==> src/rtl/reg_display_writer.sv <==
// Renders a header, the instruction pointer and a bank of shadow registers as
// glyph requests to a letter writer, redrawing only strings marked dirty.
module reg_display_writer #(
  parameter int NUM_REGS     = 16,
  parameter int REG_WIDTH    = 16,
  parameter int IP_WIDTH     = 8,
  parameter int ROWS_PER_COL = 8,
  parameter int COL_X        = 450,
  parameter int ROW_Y        = 340,
  parameter int CHAR_W       = 7,
  parameter int ROW_H        = 12,
  parameter int COL_PITCH    = 80
) (
  input  logic                 clk,
  input  logic                 rst_n,
  input  logic                 wr_en,
  input  logic [3:0]           wr_idx,
  input  logic [REG_WIDTH-1:0] wr_data,
  input  logic [IP_WIDTH-1:0]  instr_ptr,
  input  logic                 force_redraw,
  output logic                 let_req,
  output logic [5:0]           let_code,
  output logic [9:0]           let_x,
  output logic [9:0]           let_y,
  input  logic                 let_ack,
  output logic                 busy
);

  localparam int NSTR   = NUM_REGS + 2;
  localparam int SEL_W  = $clog2(NSTR);
  localparam int SNAP_W = (REG_WIDTH > IP_WIDTH) ? REG_WIDTH : IP_WIDTH;
  localparam int GI_W   = 8;

  localparam logic [5:0] AN_E   = 6'd14;
  localparam logic [5:0] AN_G   = 6'd16;
  localparam logic [5:0] AN_I   = 6'd18;
  localparam logic [5:0] AN_P   = 6'd25;
  localparam logic [5:0] AN_R   = 6'd27;
  localparam logic [5:0] AN_S   = 6'd28;
  localparam logic [5:0] AN_T   = 6'd29;
  localparam logic [5:0] AN_DOT = 6'd36;
  localparam logic [5:0] AN_SP  = 6'd37;

  typedef enum logic [2:0] {IDLE, SCAN, LOAD, REQ, NEXT} state_t;

  state_t               state_q, state_d;
  logic [NSTR-1:0]      dirty_q, dirty_d;
  logic [SEL_W-1:0]     sel_q, sel_d;
  logic [GI_W-1:0]      gidx_q, gidx_d;
  logic [SNAP_W-1:0]    snap_q, snap_d;
  logic [IP_WIDTH-1:0]  last_ip_q, last_ip_d;
  logic [REG_WIDTH-1:0] regs_q [NUM_REGS];
  logic [REG_WIDTH-1:0] regs_d [NUM_REGS];

  logic       any_dirty;
  logic       last_glyph;
  logic [5:0] code;
  logic [3:0] nib;
  int         gi, ndig, len_i, k_i, col_i, row_i;

  assign any_dirty = |dirty_q;

  // Shadow registers, dirty tracking and string snapshot.
  always_comb begin
    regs_d    = regs_q;
    dirty_d   = dirty_q;
    snap_d    = snap_q;
    last_ip_d = last_ip_q;
    if (state_q == LOAD) begin
      dirty_d[sel_q] = 1'b0;
      snap_d         = '0;
      if (sel_q == SEL_W'(1)) begin
        snap_d[IP_WIDTH-1:0] = instr_ptr;
        last_ip_d            = instr_ptr;
      end
      for (int k = 0; k < NUM_REGS; k++) begin
        if (sel_q == SEL_W'(k + 2)) snap_d[REG_WIDTH-1:0] = regs_q[k];
      end
    end
    for (int k = 0; k < NUM_REGS; k++) begin
      if (wr_en && (wr_idx == 4'(k))) begin
        regs_d[k]      = wr_data;
        dirty_d[k + 2] = 1'b1;
      end
    end
    // The IP being snapshotted this cycle is already what gets drawn.
    if ((instr_ptr != last_ip_q) && !((state_q == LOAD) && (sel_q == SEL_W'(1))))
      dirty_d[1] = 1'b1;
    if (force_redraw) dirty_d = '1;
  end

  // Glyph code and placement for the current string position.
  always_comb begin
    gi    = int'(gidx_q);
    code  = AN_DOT;
    nib   = 4'd0;
    ndig  = 0;
    len_i = 10;
    k_i   = 0;
    col_i = 0;
    row_i = 0;
    if (sel_q == '0) begin
      case (gi)
        0:       code = AN_R;
        1:       code = AN_E;
        2:       code = AN_G;
        3:       code = AN_I;
        4:       code = AN_S;
        5:       code = AN_T;
        6:       code = AN_E;
        7:       code = AN_R;
        8:       code = AN_S;
        default: code = AN_DOT;
      endcase
    end else begin
      if (sel_q == SEL_W'(1)) begin
        ndig  = IP_WIDTH / 4;
        col_i = 1;
      end else begin
        k_i   = int'(sel_q) - 2;
        ndig  = REG_WIDTH / 4;
        col_i = k_i / ROWS_PER_COL;
        row_i = 1 + (k_i % ROWS_PER_COL);
      end
      len_i = 4 + ndig;
      if (gi >= 4 && gi < len_i) nib = 4'(snap_q >> (4 * (len_i - 1 - gi)));
      case (gi)
        0:       code = (sel_q == SEL_W'(1)) ? AN_I : AN_R;
        1:       code = (sel_q == SEL_W'(1)) ? AN_P : 6'(k_i);
        2:       code = AN_DOT;
        3:       code = AN_SP;
        default: code = {2'b00, nib};
      endcase
    end
    last_glyph = (gi + 1 >= len_i);
    let_req  = (state_q == REQ);
    busy     = (state_q == LOAD) || (state_q == REQ) || (state_q == NEXT);
    let_code = '0;
    let_x    = '0;
    let_y    = '0;
    if (state_q == REQ) begin
      let_code = code;
      let_x    = 10'(COL_X + col_i * COL_PITCH + gi * CHAR_W);
      let_y    = 10'(ROW_Y + row_i * ROW_H);
    end
  end

  // Sequencer.
  always_comb begin
    state_d = state_q;
    sel_d   = sel_q;
    gidx_d  = gidx_q;
    case (state_q)
      IDLE: if (any_dirty) state_d = SCAN;
      SCAN: begin
        for (int i = NSTR - 1; i >= 0; i--) begin
          if (dirty_q[i]) sel_d = SEL_W'(i);
        end
        state_d = any_dirty ? LOAD : IDLE;
      end
      LOAD: begin
        gidx_d  = '0;
        state_d = REQ;
      end
      REQ:  if (let_ack) state_d = NEXT;
      NEXT: begin
        gidx_d = gidx_q + 1'b1;
        if (last_glyph) state_d = any_dirty ? SCAN : IDLE;
        else            state_d = REQ;
      end
      default: state_d = IDLE;
    endcase
  end

  always_ff @(posedge clk or negedge rst_n) begin
    if (!rst_n) begin
      state_q   <= IDLE;
      dirty_q   <= '1;
      sel_q     <= '0;
      gidx_q    <= '0;
      snap_q    <= '0;
      last_ip_q <= '0;
      for (int k = 0; k < NUM_REGS; k++) regs_q[k] <= '0;
    end else begin
      state_q   <= state_d;
      dirty_q   <= dirty_d;
      sel_q     <= sel_d;
      gidx_q    <= gidx_d;
      snap_q    <= snap_d;
      last_ip_q <= last_ip_d;
      regs_q    <= regs_d;
    end
  end

endmodule

==> config.mk <==
export PLATFORM = ihp-sg13g2
export DESIGN_NAME = reg_display_writer
export DESIGN_NICKNAME = d
export VERILOG_FILES = /design/src/rtl/reg_display_writer.sv
export SDC_FILE = /design/constraint.sdc
export NUM_CORES = 1
export LEC_CHECK = 0
export BUFFER_PORTS_ARGS = -buffer_cell sg13g2_buf_2
export CORE_MARGIN = 22
export CORE_UTILIZATION = 35
export DETAILED_ROUTE_END_ITERATION = 12
export PLACE_DENSITY = 0.58
export SLEW_MARGIN = 20
export SYNTH_ARGS = -nofsm -noshare
export SYNTH_HDL_FRONTEND = slang
export SYNTH_SLANG_ARGS = --single-unit
==> constraint.sdc <==
create_clock -name clk -period 2.02 [get_ports clk]
set_input_delay 0.101 -clock clk [delete_from_list [all_inputs] [get_ports clk]]
set_output_delay 0.101 -clock clk [all_outputs]
set_load 0.02 [all_outputs]
# Yosys cells after proc, flatten, opt, wreduce, memory -nomap -nowiden
# Memories as Yosys holds them, arrays and structs flattened.
# Cells that the tools add are included.
# Widths: inputs -> output; s select.
# totals
ff_bits	314
mem_bits_ro	96
input_bits	33
memories	1
# op_classes
n_addsub	11
mul	3
magnitude_cmp	5
eq_ne	42
shift	1
muxes	79
bitwise	3
reduce_logical	53
# memory_table
name	depth	word_bits	rd	rd_ports_with_merged_regs	wr	line	source
(no name shown)	16	6	1	0	0	103	case (gi)
# op_table
op	n
$mux 16	16
$mux 32	6
$mux 5	18
$reduce_bool 3->1	17
$eq 5x4->1 const B	8
$mux 18	2
$add 32x1->32	1
$add 4x32->32 const A	1
$eq 4x4->1 const B	8
$ge 10x32->1	1
$lt 9x32->1	1
$mul 32x3->8 const B	1
$mul 32x4->6 const B	1
$shr 16x32->4	1
$sub 30x2->30 const B	1
$sub 30x9->30	1
$mux 6	4
$pmux 6 s4	1
$add 10x10->10 const A	2
$eq 5x3->1 const B	4
$logic_and 1x1->1	20
$mux 10	2
$mux 1	19
$and 18x18->18	1
other kinds (43)	60

# Longest topological paths before layout
# Gate-level depths: netlist (run 1).
# logic_depth
word_depth	18
depth_mapped	12

# Worst setup path after synthesis (run 1)
# Ideal clock, no wire load.
# synth_path
path_type	register -> output
startpoint	register sel_q[1]
endpoint	output let_x[8]
t_arrival_ns	1.513
t_required_ns	1.919
slack_ns	0.406
stages_incl_launch_ff	12
path_buffers	4
cell_sequence	dfrbpq_1 -> buf_8 -> or3_1 -> buf_4 -> o21ai_1 -> buf_8 -> buf_16 -> nand4_1 -> a221oi_1 -> nand2_2 -> o21ai_1 -> mux2_1
# synth_via
elab_chain_cells	10
# synth_lines
element	line	source
from (decl)	48	logic [SEL_W-1:0] sel_q, sel_d;
from (signal assigned)	187	sel_q <= sel_d;
$sub 5x2->6	120	k_i = int'(sel_q) - 2;
$reduce_or 3->1 (no line)	-	
$and 1x1->1 (no line)	-	
$add 32x1->32 (no line)	-	
$mux 32	116	if (sel_q == SEL_W'(1)) begin
$mux 32 (*)	102	if (sel_q == '0) begin
$mul 32x4->6 (*)	143	let_x = 10'(COL_X + col_i * COL_PITCH + gi * CHAR_W);
$add 10x10->10 (*) (2 in a row)	143	
$mux 10 (*)	141	if (state_q == REQ) begin
to (decl)	23	output logic [9:0] let_x,
# Every way passes the cells marked *; elsewhere a longest branch is shown, timed or not.

# Final worst setup path (run 1)
# Ends and elaborated chain as after synthesis.

==> summary.md, run 1 <==
| Metric | Value |
|---|---|
| Worst slew pin tran | `0.4937 ns` |
| Top post-synthesis cells by area | `dfrbpq_1, mux2_1, a22oi_1` |
| Synth Area per Inst | `20.15 sq um` |
| Unrepaired setup endpoints after global routing | `yes` |
| Clock Skew | `0.008831 ns` |
| WL Metal4 | `2500 microns` |
| Cell taking the most area after synthesis | `dfrbpq_1` |
| Final Hold Viols | `0` |
| Num Clock Sinks | `314` |
| DRT Metal2 WL | `32570 microns` |
| Vias in the first global route | `12190` |
| Worst hold path class | `input pin to register` |
| Synth Warn # | `1` |
| GR Overflow Total | `0` |
| Pins Over Slew Limit | `0` |
| Die height | `326.3 microns` |
| Fmax | `0.5020 GHz` |
| # rows | `74` |
| Reg2reg path depth | `9` |
| Num CTS Buffers | `49` |
| Post-synth top area share | `0.5518` |
| RR Startpoint | `sel_q[2]` |
| Reg area | `0.01539 sq mm` |
| Data arrival time of the worst path | `1.89 ns` |
| I/O pin count | `61` |
| Maximum vdd drop | `6559 uV` |
| DRT iter0 DRCs | `716` |
| Layout area overhead | `13.59%` |
| Synth cell types | `35` |
| Post-synthesis sequential area ratio | `0.5518` |
| CP max FO | `8` |
| Hold Crit Depth | `2` |
| Via count | `11810` |
| Gpl congestion | `0.4992` |
| Final HPWL DP | `49800 microns` |
| Hold Path End | `regs_q[138]` |
| Post-route ant nets | `0` |
| Share of layout cells above drive strength 1 | `0.1174` |
| Tapcells | `0` |
| Max-cap violations | `0` |
| WS Path Type | `register to primary output` |
| First-pass GRT wire length | `97590 microns` |
| Clock slew at reported path FFs | `0.03 ns` |
| Clock Latency Late Sink | `0.27 ns` |
| Routed wire length | `66700 microns` |
| Die area | `0.1064 sq mm` |
| Initial Util | `0.3538` |
| Clk Tree Root Cell | `buf_16` |
| Total power | `19400 uW` |
| Total track usage | `0.08053` |
| CP max stage delay | `0.19 ns` |
| CORE AREA | `0.07881 sq mm` |
| Status | `complete, no violations` |
| Final Critical Period | `1.992 ns` |
| Pwr dens | `612.5 mW/mm^2` |
| Fin nets | `1653` |
| Leakage power | `3.151 uW` |
| # H-tree levels | `3` |
| Crit path cell chain | `or3_1 -> o21ai_1 -> buf_2 -> nand3b_1 -> a221oi_1 -> a22oi_1 -> xor2_1 -> o21ai_1 -> mux2_1 -> buf_2` |
| Setup crit end kind | `primary output` |
| Seq cells post-synth | `314` |
| DR pass1 iterations | `5` |
| Ys flop type | `dfrbpq_1` |
| Hold path start | `wr_data[10]` |
| CTS tree | `done` |
| Final TNS setup | `0 ns` |
| Antenna diodes | `0` |
| Die W | `326.3 microns` |
| Fillers | `4713` |
| Highest-delay cell along the critical path | `dfrbpq_2` |
| Clock Path Buffers | `3` |
| RR Endpoint | `snap_q[7]` |
| Largest net degree at the start of global routing | `9` |
| Drt via density | `7.293` |
| Initial antenna violation count | `0` |
| Metal3 WL | `31620 microns` |
| Cell Area, Synth | `0.02788 sq mm` |
| Area of the multi-input gates | `0.01117 sq mm` |
| Max-fanout violation count | `0` |
| Crit start category | `register` |
| Post-Synthesis Cells | `1384` |
| Flop-to-flop setup slack | `0.16 ns` |
| Drt wl/cell | `41.20 microns` |
| Rel. slew slack | `0.8031` |
| Final-report setup violation count | `0` |
| WP data required | `1.92 ns` |
| Period utilization | `0.9861` |
| IO buf count | `57` |
| Remaining DRCs | `0` |
-- critical path: cells and delay by family (launching register included) --
family / cells / cell delay [ns]
compound gates: 4 / 0.57
xor+xnor: 1 / 0.15
buf+inv: 2 / 0.27
flops: 1 / 0.19
mux: 1 / 0.18
simple gates: 2 / 0.26
-- power breakdown --
group	total, uW	internal [uW]	switching (uW)
sequential	10800	10300	568
clock	5470	3600	1860
combinational	3100	1450	1650
-- per-stage QoR --
stage / instances / setup slack [ns] / cell area [sq um] / hold WS (ns) / utilization
floorplan: 1386 / 0.4061 / 27900 / 0.1875 / -
finish: 1619 / 0.02806 / 31670 / 0.03982 / 0.4019
detailed placement: 1554 / 0.1632 / 29210 / 0.2665 / 0.3706
global placement: 1554 / 0.1843 / 29210 / 0.2655 / 0.3706
global route: 1619 / -0.1244 / 31670 / 0.009978 / 0.4019
CTS: 1615 / -0.02479 / 31610 / 0.003276 / 0.4010
-- per-layer routing --
layer	part of all wire	track usage	vias up
Metal1	-	-	5720
Metal2	0.49	0.1906	5778
Metal3	0.47	0.1348	308
Metal4	0.037	0.002283	2
Metal5	0.00022	0	-
-- cell usage in the layout, fill, tap and decap left out, drive strengths merged --
master,n
a21o,10
a21oi,55
a221oi,13
a22oi,138
and2,15
and3,3
and4,6
buf,368
dfrbpq,314
dlygate4sd3,3
inv,31
mux2,275
mux4,2
nand2,61
nand2b,19
nand3,18
nand3b,3
nand4,34
nor2,81
nor2b,12
nor3,37
nor4,7
o21ai,76
or2,6
or3,5
tielo,3
xnor2,14
xor2,10
-- Yosys cell counts (all sizes together) (15+ instances only) --
library cell and count:
dfrbpq 314, mux2 275, a22oi 138, buf 138
nor2 81, o21ai 76, nand2 61, a21oi 55
nor3 37, nand4 34, inv 31, nand2b 19
nand3 18, and2 15
-- timing repair --
| action | 4_1_cts | 5_1_grt |
|---|---|---|
| pin swaps | 5 | 10 |
| resized for setup | 7 | 14 |
| setup buffers | 8 | 4 |
| hold buffers | 3 | 0 |
| hold endpoints to repair | 4 | 0 |
| cloned | 0 | 0 |
| setup endpoints to repair | 7 | 10 |
-- area by class of cell --
class | count | share of cell area
Sequential cell | 314 | 0.4860
Multi-Input combinational cell | 900 | 0.3528
Timing Repair Buffer | 321 | 0.08358
Clock buffer | 50 | 0.07161
Inverter | 31 | 0.005385
Tie cell | 3 | 0.0006874
-- how the worst max path moves through the flow --
stage	from	to	slack [ns]
6_report	sel_q[1]	let_x[8]	0.03
2_1_floorplan	sel_q[1]	let_x[8]	0.41
5_1_grt	sel_q[2]	let_x[7]	-0.12
4_1_cts	sel_q[2]	let_x[8]	-0.02
3_3_place_gp	sel_q[2]	let_x[8]	0.18
3_5_place_dp	sel_q[2]	let_x[8]	0.16
-- sequential cells by signal, summed over array words and instances, names as in the netlist --
| signal | flops |
|---|---|
| state_q | 3 |
| regs_q | 256 |
| snap_q | 16 |
| last_ip_q | 8 |
| sel_q | 5 |
| gidx_q | 8 |
| dirty_q | 18 |
-- cell families after synthesis --
kind of cell    count (synthesis)  synth area share
compound gates                292            0.1077
xor+xnor                       24           0.01250
buf+inv                       169           0.04771
flops                         314            0.5518
mux                           277            0.1817
other cells                     1         0.0002603
simple gates                  307           0.09840
Note: power is estimated with default switching activity, not from simulation.
==> run 2, diff against run 1 <==
--- a/config.mk
+++ b/config.mk
@@ -9,7 +9,6 @@
 export CORE_MARGIN = 22
 export CORE_UTILIZATION = 35
 export DETAILED_ROUTE_END_ITERATION = 12
-export PLACE_DENSITY = 0.58
 export SLEW_MARGIN = 20
 export SYNTH_ARGS = -nofsm -noshare
 export SYNTH_HDL_FRONTEND = slang
==> summary.md, run 2 (synthesized netlist as in run 1, its figures left out) <==
| Metric | Value |
|---|---|
| Status | `complete, no violations` |
| Max-fanout violation count | `0 (unchanged)` |
| Delay-heaviest family, CP | `simple AND/OR/NAND/NOR gates` |
| Via count | `12030 (+1.9%)` |
| CORE AREA | `0.07881 sq mm (unchanged)` |
| Unrepaired setup endpoints after global routing | `yes` |
| Largest Register | `regs_q` |
| Hold Crit Depth | `2 (unchanged)` |
| WP data required | `1.92 ns (about the same)` |
| Initial Util | `0.3538 (unchanged)` |
| CP max FO | `6 (-2)` |
| Die height | `326.3 microns (unchanged)` |
| Pins Over Slew Limit | `0 (unchanged)` |
| Worst slew pin tran | `0.4379 ns (-0.05572 ns)` |
| Commonest non-fill, non-tap cells in the layout | `dfrbpq_1, mux2_1, buf_1` |
| IO buf count | `57 (unchanged)` |
| Total power | `19340 uW (-0.30%)` |
| Non-Filler Instances | `1605 (-0.86%)` |
| Antenna diodes | `0 (unchanged)` |
| Crit start category | `register` |
| # H-tree levels | `3 (unchanged)` |
| Rel. slew slack | `0.8253 (+0.02222)` |
| Final HPWL DP | `47900 microns (-3.8%)` |
| DR pass1 iterations | `5 (unchanged)` |
| Layout area overhead | `13.35%` |
| Metal3 WL | `30520 microns (-3.5%)` |
| Final-report setup violation count | `0 (unchanged)` |
| Commonest non-fill, non-tap cell in the layout | `dfrbpq_1` |
| Share of layout cells above drive strength 1 | `0.1078 (-0.009568)` |
| Num CTS Buffers | `49 (unchanged)` |
| Worst hold path class | `input pin to register` |
| Period utilization | `0.9693 (-0.01684)` |
| Post-route ant nets | `0 (unchanged)` |
| WS Path Type | `register to primary output` |
| Clock slew at reported path FFs | `0.03 ns (about the same)` |
| Remaining DRCs | `0 (unchanged)` |
| Pwr dens | `612.0 mW/mm^2 (about the same)` |
| GR Overflow Total | `0 (unchanged)` |
| Maximum vdd drop | `8969 uV (+37%)` |
| First-pass GRT wire length | `94870 microns (-2.8%)` |
| Clock Path Buffers | `3 (unchanged)` |
| Routed wire length | `64790 microns (-2.9%)` |
| Data arrival time of the worst path | `1.86 ns (-0.03 ns)` |
| Max-cap violations | `0 (unchanged)` |
| Num Clock Sinks | `314 (unchanged)` |
| Die W | `326.3 microns (unchanged)` |
| Final Hold Viols | `0 (unchanged)` |
| Clock Skew | `0.007723 ns (-0.001108 ns)` |
| Drt via density | `7.497 (+2.8%)` |
| Drt wl/cell | `40.37 microns (-2.0%)` |
| Highest-delay cell along the critical path | `dfrbpq_1` |
| Tapcells | `0 (unchanged)` |
| Biggest regs | `regs_q: 256 flops, dirty_q: 18 flops, snap_q: 16 flops` |
| DRT Metal2 WL | `31210 microns (-4.2%)` |
| Largest register FFs | `256 (unchanged)` |
| Total track usage | `0.07766 (-0.002872)` |
| Final instance area | `0.03161 sq mm (-0.21%)` |
| Die area | `0.1064 sq mm (unchanged)` |
| WL Metal4 | `3005 microns (+20%)` |
| Hold_ws | `0.03958 ns (-0.0002354 ns)` |
| Flop-to-flop setup slack | `0.15 ns (about the same)` |
| RR Endpoint | `snap_q[0]` |
| Gpl congestion | `0.4946 (-0.92%)` |
| Clk Tree Root Cell | `buf_16` |
| # rows | `74 (unchanged)` |
| Vias in the first global route | `12220 (+0.22%)` |
| CP max stage delay | `0.24 ns (+0.05 ns)` |
| Largest net degree at the start of global routing | `9 (unchanged)` |
| Area after DPL | `0.02905 sq mm (-0.54%)` |
| Fin nets | `1639 (-0.85%)` |
| Final Critical Period | `1.958 ns (-0.03402 ns)` |
| Leakage power | `3.166 uW (+0.50%)` |
| Reg2reg path depth | `9 (unchanged)` |
| RR Startpoint | `sel_q[2]` |
| Clock Latency Late Sink | `0.26 ns (about the same)` |
| CP bufs+invs | `2 (unchanged)` |
| Initial antenna violation count | `0 (unchanged)` |
| Hold Path End | `regs_q[31]` |
| Placed cell count | `1532 (-1.4%)` |
| Setup crit end kind | `primary output` |
| Hold path start | `wr_data[15]` |
| DRT iter0 DRCs | `745 (+4.1%)` |
| Fillers | `4661 (-1.1%)` |
| CTS tree | `done` |
| Crit path cell chain | `buf_4 -> nor4_1 -> or3_1 -> a221oi_1 -> nand2_1 -> xor2_1 -> nand2_2 -> o21ai_1 -> mux2_1 -> buf_2` |
| Fmax | `0.5107 GHz (+1.7%)` |
| I/O pin count | `61 (unchanged)` |
-- run 2: metrics by stage --
stage	util	setup TNS (ns)	setup WS, ns
after floorplan	-	0	0.4061
after global placement	0.3686	0	0.1536
after detailed placement	0.3686	0	0.1443
after CTS	0.3988	0	0.002708
after global routing	0.4010	-0.2336	-0.09111
final	0.4010	0	0.06208
-- run 2: layer usage --
layer   global-route usage  share of wire
Metal2              0.1815           0.48
Metal5                   0        0.00079
Metal4            0.003244          0.046
Metal3              0.1310           0.47
-- run 2: what timing repair did --
item	4_1_cts	5_1_grt
setup buffers	8	13
endpoints found under the hold margin	3	0
gates resized for setup	8	22
pin swaps	5	16
hold buffers	2	0
gates cloned	0	0
endpoints found under the setup margin	7	9
-- run 2: area by class of cell --
type                       instances  area, sq um  share of cell area
timing repair buffer             307         2571             0.08135
multi-input combinational        900        11190              0.3539
clock buffer                      50         2268             0.07176
inverter                          31        170.6            0.005396
tie                                3        21.77           0.0006889
sequential                       314        15390              0.4869
-- run 2: worst max path at each step --
stage / startpoint / end / slack [ns] / cells after the start
final: gidx_q[2] / let_x[8] / 0.06 / 10
after global placement: sel_q[3] / snap_q[0] / 0.15 / 9
after floorplan: sel_q[1] / let_x[8] / 0.41 / 11
after detailed placement: sel_q[3] / snap_q[0] / 0.14 / 9
after CTS: gidx_q[3] / let_x[7] / 0.003 / 10
after global routing: gidx_q[2] / let_x[7] / -0.09 / 10
-- run 2: report_power, final --
part	internal [uW]	total [uW]	switching (uW)
Combinational	1440	3090	1650
Sequential	10300	10800	548
Clock	3600	5440	1840
-- run 2: worst register-to-register path, delay by kind of cell, from the launching register on --
kind | cells | stage delay (ns)
buf+inv | 2 | 0.38
compound gates | 1 | 0.12
simple gates | 5 | 0.95
mux | 1 | 0.12
flops | 1 | 0.19
==> run 3, diff against run 2 <==
--- a/config.mk
+++ b/config.mk
@@ -5,6 +5,7 @@
 export SDC_FILE = /design/constraint.sdc
 export NUM_CORES = 1
 export LEC_CHECK = 0
+export ABC_AREA = 1
 export BUFFER_PORTS_ARGS = -buffer_cell sg13g2_buf_2
 export CORE_MARGIN = 22
 export CORE_UTILIZATION = 35
==> summary.md, run 3 <==
| Metric | Value |
|---|---|
| Critical path origin | `gidx_q[2]` |
| Initial antenna violation count | `0 (unchanged)` |
| CTS tree | `done` |
| DR pass1 iterations | `4 (-1)` |
| Data arrival time of the worst path | `2.04 ns (+0.18 ns)` |
| Final HPWL DP | `51330 microns (+7.2%)` |
| Synth top cells by count | `nand2_1, dfrbpq_1, o21ai_1` |
| Leakage power | `3.020 uW (-4.6%)` |
| Pwr dens | `588.3 mW/mm^2 (-3.9%)` |
| Biggest regs | `regs_q: 256 flops, dirty_q: 18 flops, snap_q: 16 flops` |
| Largest net degree at the start of global routing | `9 (unchanged)` |
| Antenna diodes | `0 (unchanged)` |
| Fin util | `0.4110 (+0.01002)` |
| Worst setup margin | `-0.1230 ns (-0.1851 ns)` |
| GR Overflow Total | `0 (unchanged)` |
| Drt via density | `6.834 (-8.8%)` |
| Top cell by count, worst path | `nand2_2` |
| Final Hold Viols | `0 (unchanged)` |
| Max-cap violations | `0 (unchanged)` |
| Die area | `0.1047 sq mm (-1.6%)` |
| Placed cell count | `1893 (+24%)` |
| Clock slew at reported path FFs | `0.03 ns (about the same)` |
| Clk Tree Root Cell | `buf_16` |
| IO buf count | `57 (unchanged)` |
| Top post-synthesis cells by area | `dfrbpq_1, o21ai_1, nand2_1` |
| Post-Synthesis Cells | `1713 (+24%)` |
| Fmax | `0.4666 GHz (-8.6%)` |
| CORE AREA | `0.07709 sq mm (-2.2%)` |
| Initial Util | `0.3549 (+0.001102)` |
| Pins Over Slew Limit | `0 (unchanged)` |
| Crit start category | `register` |
| Largest register FFs | `256 (unchanged)` |
| I/O pin count | `61 (unchanged)` |
| Crit path cell chain | `inv_8 -> nand2_2 -> nand2_2 -> nand2_2 -> nand3_1 -> buf_1 -> nand3_1 -> nand3_1 -> nand3_1 -> a21oi_2 -> o21ai_1 -> nand2_2 -> nand2_2 -> nand2_2 -> nand2_2 -> nand2_2 -> nand3_1 -> nand2_2 -> nor2b_2 -> buf_8` |
| WS Path Type | `register to primary output` |
| Final Critical Period | `2.143 ns (+0.1851 ns)` |
| Setup crit end kind | `primary output` |
| Post-route ant nets | `0 (unchanged)` |
| First-pass GRT wire length | `99570 microns (+4.9%)` |
| Period utilization | `1.061 (+0.09163)` |
| Unrepaired setup endpoints after global routing | `yes` |
| CP max FO | `6 (unchanged)` |
| Remaining DRCs | `0 (unchanged)` |
| Share of layout cells above drive strength 1 | `0.1116 (+0.003768)` |
| Synth Area per Inst | `15.97 sq um (-21%)` |
| Seq cells post-synth | `314 (unchanged)` |
| Status | `finished, violations left` |
| Highest-delay cell along the critical path | `dfrbpq_2` |
| Fin nets | `2033 (+24%)` |
| Routed wire length | `67480 microns (+4.1%)` |
| Worst slew pin tran | `0.8311 ns (+0.3932 ns)` |
| Failing checks | `negative setup slack` |
| # rows | `73 (-1.4%)` |
| # H-tree levels | `3 (unchanged)` |
| CP bufs+invs | `3 (+1)` |
| Max-fanout violation count | `0 (unchanged)` |
| Die W | `323.6 microns (-0.82%)` |
| Commonest non-fill, non-tap cells in the layout | `nand2_1, dfrbpq_1, o21ai_1` |
| Clock Path Buffers | `3 (unchanged)` |
| Synth Warn # | `1 (unchanged)` |
| Num Clock Sinks | `314 (unchanged)` |
| Num CTS Buffers | `49 (unchanged)` |
| Worst hold path class | `input pin to register` |
| Ys flop type | `dfrbpq_1` |
| Non-Filler Instances | `1999 (+25%)` |
| Post-synthesis sequential area ratio | `0.5624 (+0.01058)` |
| WP data required | `1.92 ns (about the same)` |
| Most frequent cell after synthesis | `nand2_1` |
| Gpl congestion | `0.4789 (-3.2%)` |
| Hold path start | `wr_data[10]` |
| Delay-heaviest family, CP | `simple AND/OR/NAND/NOR gates` |
| RR Startpoint | `sel_q[3]` |
| Commonest non-fill, non-tap cell in the layout | `nand2_1` |
| Final TNS setup | `-0.3022 ns (-0.3022 ns)` |
| Drt wl/cell | `33.76 microns (-16%)` |
| Clock Skew | `0.006908 ns (-0.0008152 ns)` |
| DRT iter0 DRCs | `861 (+16%)` |
| Vias in the first global route | `13500 (+10%)` |
| Post-synth top area share | `0.5624 (+0.01058)` |
| Largest Register | `regs_q` |
| Synth cell types | `35 (unchanged)` |
| CP max stage delay | `0.25 ns (about the same)` |
| Total track usage | `0.08310 (+0.005443)` |
| Layout area overhead | `15.82%` |
| Final-report setup violation count | `4 (+4)` |
| Clock Latency Late Sink | `0.27 ns (about the same)` |
| Cell Area, Synth | `0.02736 sq mm (-1.9%)` |
| Die height | `323.6 microns (-0.82%)` |
| Maximum vdd drop | `33590 uV (+270%)` |
| Tapcells | `0 (unchanged)` |
| Rel. slew slack | `0.6685 (-0.1568)` |
| Via count | `13660 (+14%)` |
| Total power | `18640 uW (-3.6%)` |
| Cell taking the most area after synthesis | `dfrbpq_1` |
## run 3: path summary, 6_finish.rpt
| kind | slack (ns) | endpoint | cells after the start |
|---|---|---|---|
| setup reg to reg | 0.16 | snap_q[8] | 9 |
| max in group asynchronous | 1.16 | regs_q[177] | 4 |
| min in group asynchronous | 0.11 | regs_q[152] | 1 |
| hold / removal | 0.04 | regs_q[154] | 3 |
| setup / recovery | -0.12 | let_x[9] | 20 |
| hold reg to reg | 0.29 | regs_q[66] | 2 |
## run 3: report_power, final
group          total, uW  switching (uW)  internal, uW
logic               2560            1620           944
registers          10600             500         10100
clock network       5470            1870          3600
## run 3: final cells by class
type	instances	area, sq um
fill	4733	45400
multi-input combinational	1141	10220
inverter	143	825.6
sequential	314	15400
tie	3	21.77
timing repair buffer	348	2956
clock buffer	50	2268
## run 3: through the flow
step	setup WS, ns	area, sq um	hold slack, ns
after detailed placement	0.08213	28790	0.2780
after CTS	-0.07939	31480	0.006858
after global placement	0.1695	28790	0.2760
final	-0.1230	31680	0.04432
after floorplan	0.3862	27370	0.1980
after global routing	-0.3514	31680	0.007263
## run 3: per-layer routing
layer / up-vias / share of wire / wire length, microns / track usage
Metal1: 6631 / - / - / -
Metal2: 6612 / 0.48 / 32550 / 0.1949
Metal3: 412 / 0.47 / 31880 / 0.1412
Metal4: 6 / 0.044 / 2955 / 0.001607
Metal5: - / 0.0013 / 89 / 0
## run 3: worst min-delay path, cell delays in order
cell and delay, ns:
buf_2 0.08, nand2_1 0.04, o21ai_1 0.04
## run 3: logic make-up (layout without fill, tap and decap cells)
logic type / count (synthesis) / after routing / share of synthesized area
and+or+nand+nor: 602 / 602 / 0.1760
muxes: 4 / 4 / 0.002653
xor gates and xnor gates: 14 / 14 / 0.007429
other: 1 / 3 / 0.0002653
DFF: 314 / 314 / 0.5624
buffers and inverters: 257 / 541 / 0.06587
AOI/OAI and AO/OA: 521 / 521 / 0.1854
## run 3: what timing repair did
action	CTS	global route
gates resized for setup	14	18
setup buffers	30	17
pin swaps	13	17
setup endpoints to repair	7	9
hold endpoints to repair	14	0
hold buffers	10	0
